<file path="src/rtl/msk_tx_framer.sv">
// Transmit frame sequencer for msk_mod: preamble, sync word, MSB-first payload
// and zero tail, each bit held for SPS clocks with no gaps between bits.
module msk_tx_framer #(
    parameter int              SPS              = 20,
    parameter int              PREAMBLE_BYTES   = 4,
    parameter logic [7:0]      PREAMBLE_PATTERN = 8'hAA,
    parameter logic [15:0]     SYNC_WORD        = 16'h1ACF,
    parameter int              TAIL_BITS        = 8
) (
    input  logic        clk,
    input  logic        reset,
    input  logic        en,
    input  logic [7:0]  s_tdata,
    input  logic        s_tvalid,
    input  logic        s_tlast,
    output logic        s_tready,
    output logic        tx_bit,
    output logic        tx_active,
    output logic        bit_strobe,
    output logic        frame_done,
    output logic        underrun,
    output logic [15:0] frame_cnt
);

    localparam int SW = (SPS > 1) ? $clog2(SPS) : 1;
    localparam int PW = (PREAMBLE_BYTES > 1) ? $clog2(PREAMBLE_BYTES) : 1;
    localparam int TW = (TAIL_BITS > 1) ? $clog2(TAIL_BITS) : 1;

    localparam logic [SW-1:0] SAMP_LAST = SW'(SPS - 1);
    localparam logic [PW-1:0] BYTE_LAST = PW'(PREAMBLE_BYTES - 1);
    localparam logic [TW-1:0] TAIL_LAST = TW'(TAIL_BITS - 1);

    localparam logic [2:0] ST_IDLE     = 3'd0;
    localparam logic [2:0] ST_PREAMBLE = 3'd1;
    localparam logic [2:0] ST_SYNC     = 3'd2;
    localparam logic [2:0] ST_PAYLOAD  = 3'd3;
    localparam logic [2:0] ST_TAIL     = 3'd4;

    logic [2:0]    r_state;
    logic [SW-1:0] r_samp_cnt;
    logic [3:0]    r_bit_cnt;
    logic [PW-1:0] r_byte_cnt;
    logic [TW-1:0] r_tail_cnt;
    logic [15:0]   r_shreg;
    logic          r_last;
    logic          r_tx_bit;
    logic          r_tx_active;
    logic          r_bit_strobe;
    logic          r_frame_done;
    logic          r_underrun;
    logic [15:0]   r_frame_cnt;

    logic          w_boundary;
    logic          w_load_pt;
    logic [2:0]    w_state_nxt;
    logic [SW-1:0] w_samp_nxt;
    logic [3:0]    w_bit_nxt;
    logic [PW-1:0] w_byte_nxt;
    logic [TW-1:0] w_tail_nxt;
    logic [15:0]   w_shreg_nxt;
    logic          w_last_nxt;
    logic          w_done_nxt;
    logic          w_under_nxt;
    logic [15:0]   w_cnt_nxt;
    logic          w_active_nxt;

    // The shift register is 16 bits wide so the sync word is just another load;
    // preamble and payload bytes occupy the upper half and shift out of bit 15.
    assign w_boundary = (r_samp_cnt == SAMP_LAST);
    assign w_load_pt  = w_boundary &&
                        (((r_state == ST_SYNC) && (r_bit_cnt == 4'd15)) ||
                         ((r_state == ST_PAYLOAD) && (r_bit_cnt == 4'd7) && !r_last));
    assign s_tready   = w_load_pt;

    // Next-state, counter and shift-register logic.
    always_comb begin
        w_state_nxt = r_state;
        w_bit_nxt   = r_bit_cnt;
        w_byte_nxt  = r_byte_cnt;
        w_tail_nxt  = r_tail_cnt;
        w_shreg_nxt = r_shreg;
        w_last_nxt  = r_last;
        w_done_nxt  = 1'b0;
        w_under_nxt = 1'b0;
        w_cnt_nxt   = r_frame_cnt;

        if ((r_state == ST_IDLE) || w_boundary) begin
            w_samp_nxt = {SW{1'b0}};
        end else begin
            w_samp_nxt = r_samp_cnt + SW'(1);
        end

        case (r_state)
            ST_IDLE: begin
                if (en && s_tvalid) begin
                    w_state_nxt = ST_PREAMBLE;
                    w_shreg_nxt = {PREAMBLE_PATTERN, 8'h00};
                    w_bit_nxt   = 4'd0;
                    w_byte_nxt  = {PW{1'b0}};
                end else begin
                    w_shreg_nxt = 16'h0000;
                end
            end
            ST_PREAMBLE: begin
                if (w_boundary && (r_bit_cnt == 4'd7)) begin
                    w_bit_nxt = 4'd0;
                    if (r_byte_cnt == BYTE_LAST) begin
                        w_state_nxt = ST_SYNC;
                        w_byte_nxt  = {PW{1'b0}};
                        w_shreg_nxt = SYNC_WORD;
                    end else begin
                        w_byte_nxt  = r_byte_cnt + PW'(1);
                        w_shreg_nxt = {PREAMBLE_PATTERN, 8'h00};
                    end
                end else if (w_boundary) begin
                    w_bit_nxt   = r_bit_cnt + 4'd1;
                    w_shreg_nxt = {r_shreg[14:0], 1'b0};
                end else begin
                    w_bit_nxt = r_bit_cnt;
                end
            end
            ST_SYNC, ST_PAYLOAD: begin
                if (w_boundary && (r_state == ST_PAYLOAD) && (r_bit_cnt == 4'd7) && r_last) begin
                    w_state_nxt = ST_TAIL;
                    w_bit_nxt   = 4'd0;
                    w_tail_nxt  = {TW{1'b0}};
                    w_shreg_nxt = 16'h0000;
                end else if (w_load_pt) begin
                    w_bit_nxt = 4'd0;
                    if (s_tvalid) begin
                        w_state_nxt = ST_PAYLOAD;
                        w_shreg_nxt = {s_tdata, 8'h00};
                        w_last_nxt  = s_tlast;
                    end else begin
                        // Source ran dry at a byte boundary: abandon the frame.
                        w_state_nxt = ST_IDLE;
                        w_shreg_nxt = 16'h0000;
                        w_under_nxt = 1'b1;
                    end
                end else if (w_boundary) begin
                    w_bit_nxt   = r_bit_cnt + 4'd1;
                    w_shreg_nxt = {r_shreg[14:0], 1'b0};
                end else begin
                    w_bit_nxt = r_bit_cnt;
                end
            end
            ST_TAIL: begin
                if (w_boundary && (r_tail_cnt == TAIL_LAST)) begin
                    w_state_nxt = ST_IDLE;
                    w_tail_nxt  = {TW{1'b0}};
                    w_done_nxt  = 1'b1;
                    w_cnt_nxt   = r_frame_cnt + 16'd1;
                end else if (w_boundary) begin
                    w_tail_nxt = r_tail_cnt + TW'(1);
                end else begin
                    w_tail_nxt = r_tail_cnt;
                end
            end
            default: begin
                w_state_nxt = ST_IDLE;
                w_shreg_nxt = 16'h0000;
            end
        endcase

        w_active_nxt = (w_state_nxt != ST_IDLE);
    end

    // State, counters and registered outputs.
    always_ff @(posedge clk or posedge reset) begin
        if (reset) begin
            r_state      <= ST_IDLE;
            r_samp_cnt   <= {SW{1'b0}};
            r_bit_cnt    <= 4'd0;
            r_byte_cnt   <= {PW{1'b0}};
            r_tail_cnt   <= {TW{1'b0}};
            r_shreg      <= 16'h0000;
            r_last       <= 1'b0;
            r_tx_bit     <= 1'b0;
            r_tx_active  <= 1'b0;
            r_bit_strobe <= 1'b0;
            r_frame_done <= 1'b0;
            r_underrun   <= 1'b0;
            r_frame_cnt  <= 16'h0000;
        end else begin
            r_state      <= w_state_nxt;
            r_samp_cnt   <= w_samp_nxt;
            r_bit_cnt    <= w_bit_nxt;
            r_byte_cnt   <= w_byte_nxt;
            r_tail_cnt   <= w_tail_nxt;
            r_shreg      <= w_shreg_nxt;
            r_last       <= w_last_nxt;
            r_tx_bit     <= w_active_nxt && w_shreg_nxt[15];
            r_tx_active  <= w_active_nxt;
            r_bit_strobe <= w_active_nxt && (w_samp_nxt == {SW{1'b0}});
            r_frame_done <= w_done_nxt;
            r_underrun   <= w_under_nxt;
            r_frame_cnt  <= w_cnt_nxt;
        end
    end

    assign tx_bit     = r_tx_bit;
    assign tx_active  = r_tx_active;
    assign bit_strobe = r_bit_strobe;
    assign frame_done = r_frame_done;
    assign underrun   = r_underrun;
    assign frame_cnt  = r_frame_cnt;

endmodule

</file>
<file path="config.mk">
export PLATFORM = asap7
export DESIGN_NAME = msk_tx_framer
export DESIGN_NICKNAME = d
export VERILOG_FILES = /design/src/rtl/msk_tx_framer.sv
export SDC_FILE = /design/constraint.sdc
export NUM_CORES = 1
export LEC_CHECK = 0
export ABC_AREA = 0
export BUFFER_PORTS_ARGS = -buffer_cell BUFx4_ASAP7_75t_R
export CAP_MARGIN = 20
export CORE_ASPECT_RATIO = 0.6
export CORE_MARGIN = 1
export CORE_UTILIZATION = 35
export CORNER = BC
export DETAILED_ROUTE_END_ITERATION = 7
export PLACE_DENSITY = 0.6
export SYNTH_ARGS = -nofsm -noshare
export SYNTH_HDL_FRONTEND = slang
export SYNTH_SLANG_ARGS = --single-unit
</file>
<file path="constraint.sdc">
# times in ps, capacitances in fF
create_clock -name clk -period 230 [get_ports clk]
set_input_delay 23 -clock clk [delete_from_list [all_inputs] [get_ports clk]]
set_output_delay 23 -clock clk [all_outputs]
set_load 1 [all_outputs]
</file>
==> reports/qor.txt, run 1 <==
run status - complete, no violations
fraction of synthesis flops using an asynchronous set or reset pin - 1.00
die span in x - 16.7 um
global route overflow - 0
largest net degree at the start of global routing - 56
Avg Vias per Cell - 6.85
total power of the final layout - 0.912 mW
Die Ht - 10.8 um
post-route DRC violation count - 0
startpoint of the lowest-slack hold path - s_tvalid
R2R Path Start - r_samp_cnt[1]
number of buffers created by CTS - 5
category of the most critical setup path - flop to primary output
final setup violation count - 0
dominant register cell in the synthesized netlist - DFFASRHQNx1
critical-path maximum fanout - 3
sequential cell area fraction in the yosys report - 0.457
later-pin clock latency in the skew report - 45 ps
Slew headroom - 0.594
reported leakage power - 29.6 nW
adder and majority gate portion of the synthesized area - 0
clock net sink count - 55
R2R depth - 6
routed via count - 3331
Final Hold Vio Count - 0
number of distinct library cell variants in the gate-level netlist after synthesis - 37
clock skew after layout - 3.36 ps
vias in the first global route - 2955
largest area contributor in the netlist - DFFASRHQNx1
die area - 182 um^2
Final min period - 225 ps
cell area after synthesis - 45.6 um^2
Hold Worst Slack - 2.33 ps
maximum level of the CTS H-tree - 2
starting utilization of the core area - 0.360
Slew Limit Fails - 0
placer's final routability congestion estimate - 0.590
element type at the critical path start - flop
Worst path top cell family by delay - simple AND/OR/NAND/NOR gates
post-synth top area share - 0.457
fraction of the mapped netlist area in simple logic gates - 0.195
Critical Path Max Stage Delay - 48 ps
Bufs on Longest Clock Path - 2
count of standard-cell rows - 32
routed wire length - 901 um
unrepaired setup endpoints after global routing - yes
number of buffer and inverter stages on the critical path - 1
share of the cycle needed by the critical path after routing - 0.976
power density relative to cell area - 16300 nW/um^2
global-route usage over all layers - 0.0619
fill count - 627
CP cell instances - OR4x1 > OR5x2 > AOI211x1 > BUFx4f
first-iteration detailed-routing DRC count - 76
reg-to-reg setup timing slack - 6 ps
multi-input combinational cell area - 21.4 um^2
flip-flop and latch area - 20.8 um^2
worst endpoint required time - 207 ps
CTS tree - built
post-synthesis area per instance - 0.149 um^2
Min-Delay Path Class - primary input to flop
layout net count - 434
commonest cells in the netlist - 55 x DFFASRHQNx1, 47 x INVx1, 18 x OR3x1
number of instances on the worst hold path - 3
combinational family with the most area after synthesis - compound AO/OA/AOI/OAI gates
yosys synthesis warning count - 1
Core Footprint - 127 um^2
RR Endpoint - frame_cnt[11]
FMAX - 4450 MHz
synthesized instance count - 306
clock-pin slew of the registers on the worst-case setup and hold paths - 24 ps
nature of the critical path endpoint - primary output
signal arrival time at the worst endpoint - 202 ps
placed wire-length estimate after detailed placement - 667 um
cell chosen for the clock root - BUFx4
fraction of layout cells with a size suffix above 1 - 0.339
first-pass iteration count of the detailed router - 4
slew of the pin with the lowest slew margin - 130 ps
Routed wire per std cell - 1.85 um
Worst Hold Path EP - underrun
xor/xnor cell area share of the yosys netlist - 0.0613
port bufs - 34
max-capacitance violation count - 0
Critical-path top delay cell - DFFASRHQNx1
FF+latch count, synth - 55
compound-gate portion of the synthesized area - 0.213
global-route wire length before repair - 1480 um
Antenna Cells - 0
cell types with the largest area share after synthesis - DFFASRHQNx1 46%, INVx1 4.5%, XNOR2x2 3.9%
Layout Area Growth over Synthesis - 22.3%
Worst IR Drop VDD - 4.91 mV
Detail Route Antenna Nets - 0
most frequent cell after synthesis - DFFASRHQNx1
io pins - 35
final cells by class:
| class | count | area share |
|---|---|---|
| multi-input combinational | 190 | 0.384 |
| sequential | 55 | 0.374 |
| timing repair buffer | 67 | 0.113 |
| tie | 55 | 0.0431 |
| inverter | 47 | 0.0368 |
| tap | 64 | 0.0334 |
| clock buffer | 6 | 0.0123 |
| clock inverter | 2 | 0.00340 |
worst min-delay path, cell delays in order:
cell and delay (ps):
BUFx4 17, INVx1 7, AND2x2 15
through the flow:
step	instances	area (um^2)	setup WS [ps]	util	setup TNS, ps
after floorplan	360	48.0	-17.2	-	-81.9
after global placement	466	53.9	11.5	0.425	0
after detailed placement	466	53.9	11.1	0.425	0
after CTS	485	55.7	0.261	0.439	0
after global routing	486	55.8	-1.24	0.440	-1.85
final	486	55.8	5.50	0.440	0
flip-flops by register name, summed over array words and instances (netlist names):
register	cells
r_bit_cnt	4
bit_strobe	1
tx_bit	1
r_tail_cnt	3
r_byte_cnt	2
tx_active	1
frame_done	1
r_state	3
r_last	1
r_shreg	16
r_samp_cnt	5
frame_cnt	16
underrun	1
repair_timing:
| item | 4_1_cts | 5_1_grt |
|---|---|---|
| resized for setup | 1 | 3 |
| hold buffers | 5 | 0 |
| endpoints found under the setup margin | 1 | 14 |
| hold endpoints to repair | 5 | 0 |
| pin swaps | 2 | 4 |
| setup buffers | 7 | 1 |
where the power goes:
group	switching, mW	internal, mW
Clock	0.124	0.0790
Sequential	0.0423	0.306
Combinational	0.172	0.189
kinds of logic (layout without fill, tap and decap cells):
kind of cell,Yosys count,count (layout)
xor+xnor,17,17
other cells,1,55
compound gates,77,77
buf+inv,60,122
simple gates,96,96
flops,55,55
routing by layer:
layer	track usage	share of wire	up-vias	wire length [um]
M1	-	-	1221	-
M2	0.172	0.45	1866	409
M3	0.102	0.43	216	389
M4	0.0187	0.088	28	79
M5	0.0136	0.024	0	22
M6	0	0	0	0
M7	0	0	-	0
how the worst max path moves through the flow:
stage | startpoint | endpoint | slack, ps | depth (start not counted)
CTS | r_samp_cnt[1] | frame_cnt[11] | 0.3 | 6
floorplan | r_samp_cnt[1] | frame_cnt[11] | -17 | 8
finish | r_samp_cnt[0] | s_tready | 5 | 4
detailed placement | r_bit_cnt[2] | r_state[0] | 11 | 6
global placement | r_bit_cnt[2] | r_state[0] | 12 | 6
global route | r_bit_cnt[2] | s_tready | -1 | 4
cells in the final DEF (no fill, tap or decap), types with 6 or more instances in the layout:
cell type,netlist,final
AND2x2,14,14
AO21x1,15,14
AO221x1,10,10
AOI211x1,6,6
BUFx3,0,28
BUFx4,0,38
DFFASRHQNx1,55,55
INVx1,47,47
NAND2x1,11,11
NOR2x1,12,12
OA21x2,13,13
OAI21x1,8,8
OR2x2,15,15
OR3x1,18,18
OR4x1,6,6
TIEHIx1,1,55
XNOR2x2,11,11
Power figures use the tool's default switching activity.
==> run 2, diff against run 1 <==
--- a/config.mk
+++ b/config.mk
@@ -18,2 +18,3 @@
 export SYNTH_HDL_FRONTEND = slang
 export SYNTH_SLANG_ARGS = --single-unit
+export TNS_END_PERCENT = 50
==> constraint.sdc (replaced) <==
# times in ps, capacitances in fF
create_clock -name clk -period 230 [get_ports clk]
set_input_delay 46 -clock clk [delete_from_list [all_inputs] [get_ports clk]]
set_output_delay 46 -clock clk [all_outputs]
set_load 1 [all_outputs]
==> reports/qor.txt, run 2 (synthesis results as in run 1) <==
worst setup slack after placement - 3.65 ps (-7.40 ps)
global route overflow - 0 (unchanged)
vias in the first global route - 2999 (+1.5%)
global-route usage over all layers - 0.0618 (-0.000155)
die area - 182 um^2 (unchanged)
reg-to-reg setup timing slack - 5 ps (about the same)
fraction of layout cells with a size suffix above 1 - 0.318 (-0.0209)
routed wire length - 908 um (+0.78%)
hold bufs inserted after CTS - 0 (-5)
Slew headroom - 0.605 (+0.0117)
first-pass iteration count of the detailed router - 4 (unchanged)
FMAX - 4140 MHz (-7.1%)
starting utilization of the core area - 0.360 (unchanged)
Final min period - 242 ps (+17.3 ps)
R2R depth - 7 (+1)
setup ws final - -11.8 ps (-17.3 ps)
maximum level of the CTS H-tree - 2 (unchanged)
Worst path top cell family by delay - simple AND/OR/NAND/NOR gates
clock net sink count - 55 (unchanged)
failing checks - negative setup slack
run status - finished, violations left
io pins - 35 (unchanged)
largest net degree at the start of global routing - 56 (unchanged)
Antenna Cells - 0 (unchanged)
signal arrival time at the worst endpoint - 196 ps (-6 ps)
Critical Path Max Stage Delay - 49 ps (about the same)
WP depth - 4 (unchanged)
reported leakage power - 28.6 nW (-3.4%)
internal portion of total power - 0.547 mW (-4.7%)
Bufs on Longest Clock Path - 2 (unchanged)
routed via count - 3294 (-1.1%)
R2R Path Start - r_samp_cnt[2]
slew of the pin with the lowest slew margin - 126 ps (-3.76 ps)
Worst IR Drop VDD - 4.17 mV (-15%)
placed wire-length estimate after detailed placement - 678 um (+1.7%)
Detail Route Antenna Nets - 0 (unchanged)
Critical-path top delay cell - DFFASRHQNx1
end-of-flow core utilization - 0.432 (-0.00770)
critical-path maximum fanout - 3 (unchanged)
Sum Neg Setup Slack - -11.8 ps (-11.8 ps)
Cell Count Post-Placement - 464 (-0.43%)
worst endpoint required time - 184 ps (-23 ps)
clock skew after layout - 4.06 ps (+0.700 ps)
beginning of the critical path - r_bit_cnt[2]
max-capacitance violation count - 0 (unchanged)
count of standard-cell rows - 32 (unchanged)
Switching Power - 0.330 mW (-2.4%)
unrepaired setup endpoints after global routing - yes
Die Ht - 10.8 um (unchanged)
number of buffers created by CTS - 5 (unchanged)
Routed wire per std cell - 1.91 um (+2.9%)
category of the most critical setup path - flop to primary output
commonest cells after routing, fill and taps aside - 55 x DFFASRHQNx1, 55 x TIEHIx1, 47 x INVx1
later-pin clock latency in the skew report - 46 ps (about the same)
Gate power share - 0.388 (-0.008)
Layout Area Growth over Synthesis - 20.1%
CTS tree - built
Final Cell Area - 54.8 um^2 (-1.8%)
net switching fraction of the power - 0.377 (+0.00568)
port bufs - 34 (unchanged)
power density relative to cell area - 16000 nW/um^2 (-2.1%)
startpoint of the lowest-slack hold path - s_tdata[6]
Finished Layout Cells - 476 (-2.1%)
placer's final routability congestion estimate - 0.591 (about the same)
final setup violation count - 1 (+1)
cell chosen for the clock root - BUFx4
Avg Vias per Cell - 6.92 (+0.97%)
clock-pin slew of the registers on the worst-case setup and hold paths - 23 ps (about the same)
number of buffer and inverter stages on the critical path - 1 (unchanged)
Clk pwr share - 0.208 (-0.014)
Flop pwr share - 0.404 (+0.022)
nature of the critical path endpoint - primary output
layout net count - 424 (-2.3%)
post-route DRC violation count - 0 (unchanged)
Core Footprint - 127 um^2 (unchanged)
element type at the critical path start - flop
RR Endpoint - r_shreg[3]
CP cell instances - OR4x1 > OR5x1 > AOI211x1 > BUFx4f
Final Hold Vio Count - 0 (unchanged)
first-iteration detailed-routing DRC count - 133 (+75%)
share of the cycle needed by the critical path after routing - 1.05 (+0.0751)
Min-Delay Path Class - primary input to flop
endpoint of the most critical setup path - s_tready
Slew Limit Fails - 0 (unchanged)
placed cell areas - 53.7 um^2 (-0.32%)
global-route wire length before repair - 1480 um (-0.54%)
die span in x - 16.7 um (unchanged)
## run 2: cell type report
cell class | count | area (um^2)
fillers | 665 | 72.1
multi-input cells | 190 | 21.4
flip-flops and latches | 55 | 20.8
repair buffers | 57 | 5.50
tie cells | 55 | 2.41
inverters | 47 | 2.06
well taps | 64 | 1.87
clock buffers | 6 | 0.583
clock inverters | 2 | 0.146
## run 2: how the worst min path moves through the flow
| stage | slack [ps] | to | cells past startpoint |
|---|---|---|---|
| 2_1_floorplan | 42 | frame_cnt[15] | 2 |
| 3_3_place_gp | 42 | frame_cnt[15] | 2 |
| 3_5_place_dp | 42 | frame_cnt[15] | 2 |
| 4_1_cts | 18 | r_shreg[14] | 2 |
| 5_1_grt | 16 | r_shreg[14] | 2 |
| 6_report | 18 | r_shreg[14] | 2 |
## run 2: power groups by stage
| stage | Combinational (mW) | Sequential, mW | Clock, mW |
|---|---|---|---|
| floorplan | 0.267 | 0.361 | 0 |
| global placement | 0.330 | 0.360 | 0 |
| detailed placement | 0.333 | 0.361 | 0 |
| CTS | 0.330 | 0.356 | 0.186 |
| global route | 0.356 | 0.359 | 0.195 |
| finish | 0.340 | 0.355 | 0.182 |
## run 2: stage by stage
stage               hold slack (ps)  total power, mW
finish                         18.4            0.877
global route                   16.3            0.909
CTS                            17.7            0.872
detailed placement             42.3            0.693
global placement               42.2            0.690
floorplan                      42.4            0.628
## run 2: metal layers
layer  wire length [um]  part of all wire  GRT usage
M3                  397              0.44      0.104
M6                    0                 0          0
M2                  418              0.46      0.166
M4                   67             0.074     0.0195
M7                    0                 0          0
M5                   25             0.028     0.0165
## run 2: timing repair
| action | CTS | global route |
|---|---|---|
| endpoints found under the hold margin | 0 | 0 |
| gates resized for setup | 1 | 1 |
| endpoints found under the setup margin | 1 | 14 |
| pin swaps | 2 | 1 |
| setup buffers | 2 | 3 |
==> run 3, diff against run 2 <==
ABC_AREA = 1   (was 0)
==> reports/qor.txt, run 3 <==
run status - finished, violations left
failing checks - negative setup slack
post-synthesis area per instance - 0.140 um^2 (-5.8%)
clock-pin slew of the registers on the worst-case setup and hold paths - 23 ps (about the same)
Die Ht - 11.2 um (+3.0%)
worst setup slack after placement - 11.3 ps (+7.61 ps)
Final Hold Vio Count - 0 (unchanged)
routed wire length - 876 um (-3.5%)
number of distinct library cell variants in the gate-level netlist after synthesis - 39 (+5.4%)
clock skew after layout - 3.10 ps (-0.960 ps)
M4 routed WL - 70 um (+4.5%)
signal arrival time at the worst endpoint - 184 ps (-12 ps)
most common cell after layout, fill and taps aside - INVx1
Final Cell Area - 59.0 um^2 (+7.7%)
Bufs on Longest Clock Path - 2 (unchanged)
unrepaired setup endpoints after global routing - yes
reg-to-reg setup timing slack - 8 ps (+3 ps)
fraction of synthesis flops using an asynchronous set or reset pin - 1.00 (unchanged)
count of standard-cell rows - 33 (+3.1%)
element type at the critical path start - flop
layout net count - 472 (+11%)
post-route DRC violation count - 0 (unchanged)
cell chosen for the clock root - BUFx4
io pins - 35 (unchanged)
most frequent cell after synthesis - INVx1
Min-Delay Path Class - primary input to flop
clock net sink count - 55 (unchanged)
routed via count - 3285 (-0.27%)
die span in x - 17.3 um (+3.2%)
number of buffers created by CTS - 5 (unchanged)
beginning of the critical path - r_samp_cnt[0]
end-of-flow core utilization - 0.435 (+0.00300)
category of the most critical setup path - flop to primary output
largest net degree at the start of global routing - 56 (unchanged)
worst endpoint required time - 184 ps (about the same)
power density relative to cell area - 15400 nW/um^2 (-3.4%)
commonest cells after routing, fill and taps aside - 62 x INVx1, 55 x DFFASRHQNx1, 55 x TIEHIx1
placer's final routability congestion estimate - 0.567 (-4.1%)
later-pin clock latency in the skew report - 45 ps (about the same)
Slew headroom - 0.585 (-0.0205)
M3 Routed Length - 369 um (-7.1%)
placed wire-length estimate after detailed placement - 684 um (+0.93%)
FF+latch count, synth - 55 (unchanged)
Routed wire per std cell - 1.67 um (-13%)
Antenna Cells - 0 (unchanged)
yosys synthesis warning count - 1 (unchanged)
largest area contributor in the netlist - DFFASRHQNx1
share of the cycle needed by the critical path after routing - 1.00 (-0.0501)
max-capacitance violation count - 0 (unchanged)
fraction of layout cells with a size suffix above 1 - 0.291 (-0.0267)
Critical-path top delay cell - DFFASRHQNx1
Finished Layout Cells - 526 (+11%)
Worst IR Drop VDD - 5.03 mV (+20%)
R2R depth - 9 (+2)
Critical Path Max Stage Delay - 55 ps (+5 ps)
Avg Vias per Cell - 6.25 (-9.8%)
endpoint of the most critical setup path - s_tready
slew of the pin with the lowest slew margin - 133 ps (+6.56 ps)
commonest cells in the netlist - 63 x INVx1, 55 x DFFASRHQNx1, 32 x NOR2x1
RR Endpoint - r_shreg[1]
CTS tree - built
synthesized instance count - 349 (+14%)
setup ws final - -0.252 ps (+11.5 ps)
first-pass iteration count of the detailed router - 4 (unchanged)
Cell Count Post-Placement - 513 (+11%)
reported leakage power - 31.7 nW (+11%)
CP cell instances - NOR2x2 > NAND2x2 > NOR2x2 > NAND2x2 > INVx2 > BUFx6f
final setup violation count - 1 (unchanged)
Layout Area Growth over Synthesis - 20.4%
Final min period - 230 ps (-11.5 ps)
vias in the first global route - 3060 (+2.0%)
cell area after synthesis - 49.0 um^2 (+7.4%)
global route overflow - 0 (unchanged)
maximum level of the CTS H-tree - 2 (unchanged)
nature of the critical path endpoint - primary output
hold bufs inserted after CTS - 0 (unchanged)
number of instances on the worst hold path - 3 (+1)
FMAX - 4340 MHz (+5.0%)
Hold Worst Slack - 17.2 ps (-1.19 ps)
critical-path maximum fanout - 5 (+2)
cell types with the largest area share after synthesis - DFFASRHQNx1 43%, NOR2x1 5.7%, INVx1 5.6%
sequential cell area fraction in the yosys report - 0.425 (-0.0314)
R2R Path Start - r_samp_cnt[0]
post-synth top area share - 0.425 (-0.0314)
global-route usage over all layers - 0.0591 (-0.00271)
global-route wire length before repair - 1480 um (about the same)
post-route M2 wirelength - 416 um (-0.48%)
startpoint of the lowest-slack hold path - s_tdata[2]
Core Footprint - 136 um^2 (+6.9%)
die area - 193 um^2 (+6.2%)
Slew Limit Fails - 0 (unchanged)
dominant register cell in the synthesized netlist - DFFASRHQNx1
port bufs - 34 (unchanged)
placed cell areas - 57.6 um^2 (+7.3%)
first-iteration detailed-routing DRC count - 103 (-23%)
starting utilization of the core area - 0.361 (+0.00156)
Detail Route Antenna Nets - 0 (unchanged)
## run 3: cell count changes in the layout (fill, tap and decap cells not counted), sizes merged, moves of 10 or more
cell | previous run | this run
NAND2 | 11 | 35
NOR2 | 12 | 43
NAND3 | 0 | 11
XNOR2 | 16 | 1
AO21 | 15 | 25
OR3 | 22 | 1
XOR2 | 1 | 11
INV | 49 | 72
OR2 | 15 | 4
AO221 | 10 | 0
## run 3: cell type report
cell class              instances  area (um^2)
fillers                       699         76.7
multi-input cells             217         24.3
flip-flops and latches         55         20.8
repair buffers                 54         5.26
inverters                      71         3.32
tie cells                      55         2.41
well taps                      66         1.92
clock buffers                   7        0.816
clock inverters                 1       0.0875
## run 3: worst max-delay path, delay by kind of cell, from the launching register on
family | cells | cell delay, ps
and+or+nand+nor | 4 | 65
buffers and inverters | 2 | 18
DFF | 1 | 55
## run 3: report_power, final
part | internal [mW] | switching (mW)
registers | 0.329 | 0.0487
clock network | 0.0903 | 0.118
logic | 0.152 | 0.174
total | 0.571 | 0.340
## run 3: cells by family after synthesis
| logic type | Yosys count | synth area share |
|---|---|---|
| xor+xnor | 12 | 0.0396 |
| buf+inv | 76 | 0.0768 |
| simple gates | 128 | 0.284 |
| flops | 55 | 0.425 |
| compound gates | 77 | 0.173 |
| other cells | 1 | 0.000893 |
## run 3: what timing repair did
| action | CTS | global route |
|---|---|---|
| pin swaps | 3 | 1 |
| setup endpoints to repair | 1 | 6 |
| cloned | 0 | 0 |
| setup buffers | 5 | 0 |
| gates resized for setup | 3 | 0 |
## run 3: worst min path at each step
stage	end	slack, ps
finish	r_shreg[10]	17
global route	r_last	15
CTS	r_shreg[10]	16
detailed placement	r_shreg[0]	38
global placement	r_shreg[0]	38
floorplan	r_shreg[0]	37
## run 3: through the flow
| step | setup TNS (ps) | total power, mW |
|---|---|---|
| after floorplan | 0 | 0.655 |
| after global placement | 0 | 0.705 |
| after detailed placement | 0 | 0.707 |
| after CTS | -3.04 | 0.919 |
| after global routing | -8.25 | 0.949 |
| final | -0.252 | 0.912 |
## run 3: per-layer routing
| metal | track usage | part of all wire |
|---|---|---|
| M5 | 0.0119 | 0.023 |
| M2 | 0.155 | 0.47 |
| M7 | 0 | 0 |
| M6 | 0 | 0 |
| M3 | 0.101 | 0.42 |
| M4 | 0.0221 | 0.080 |
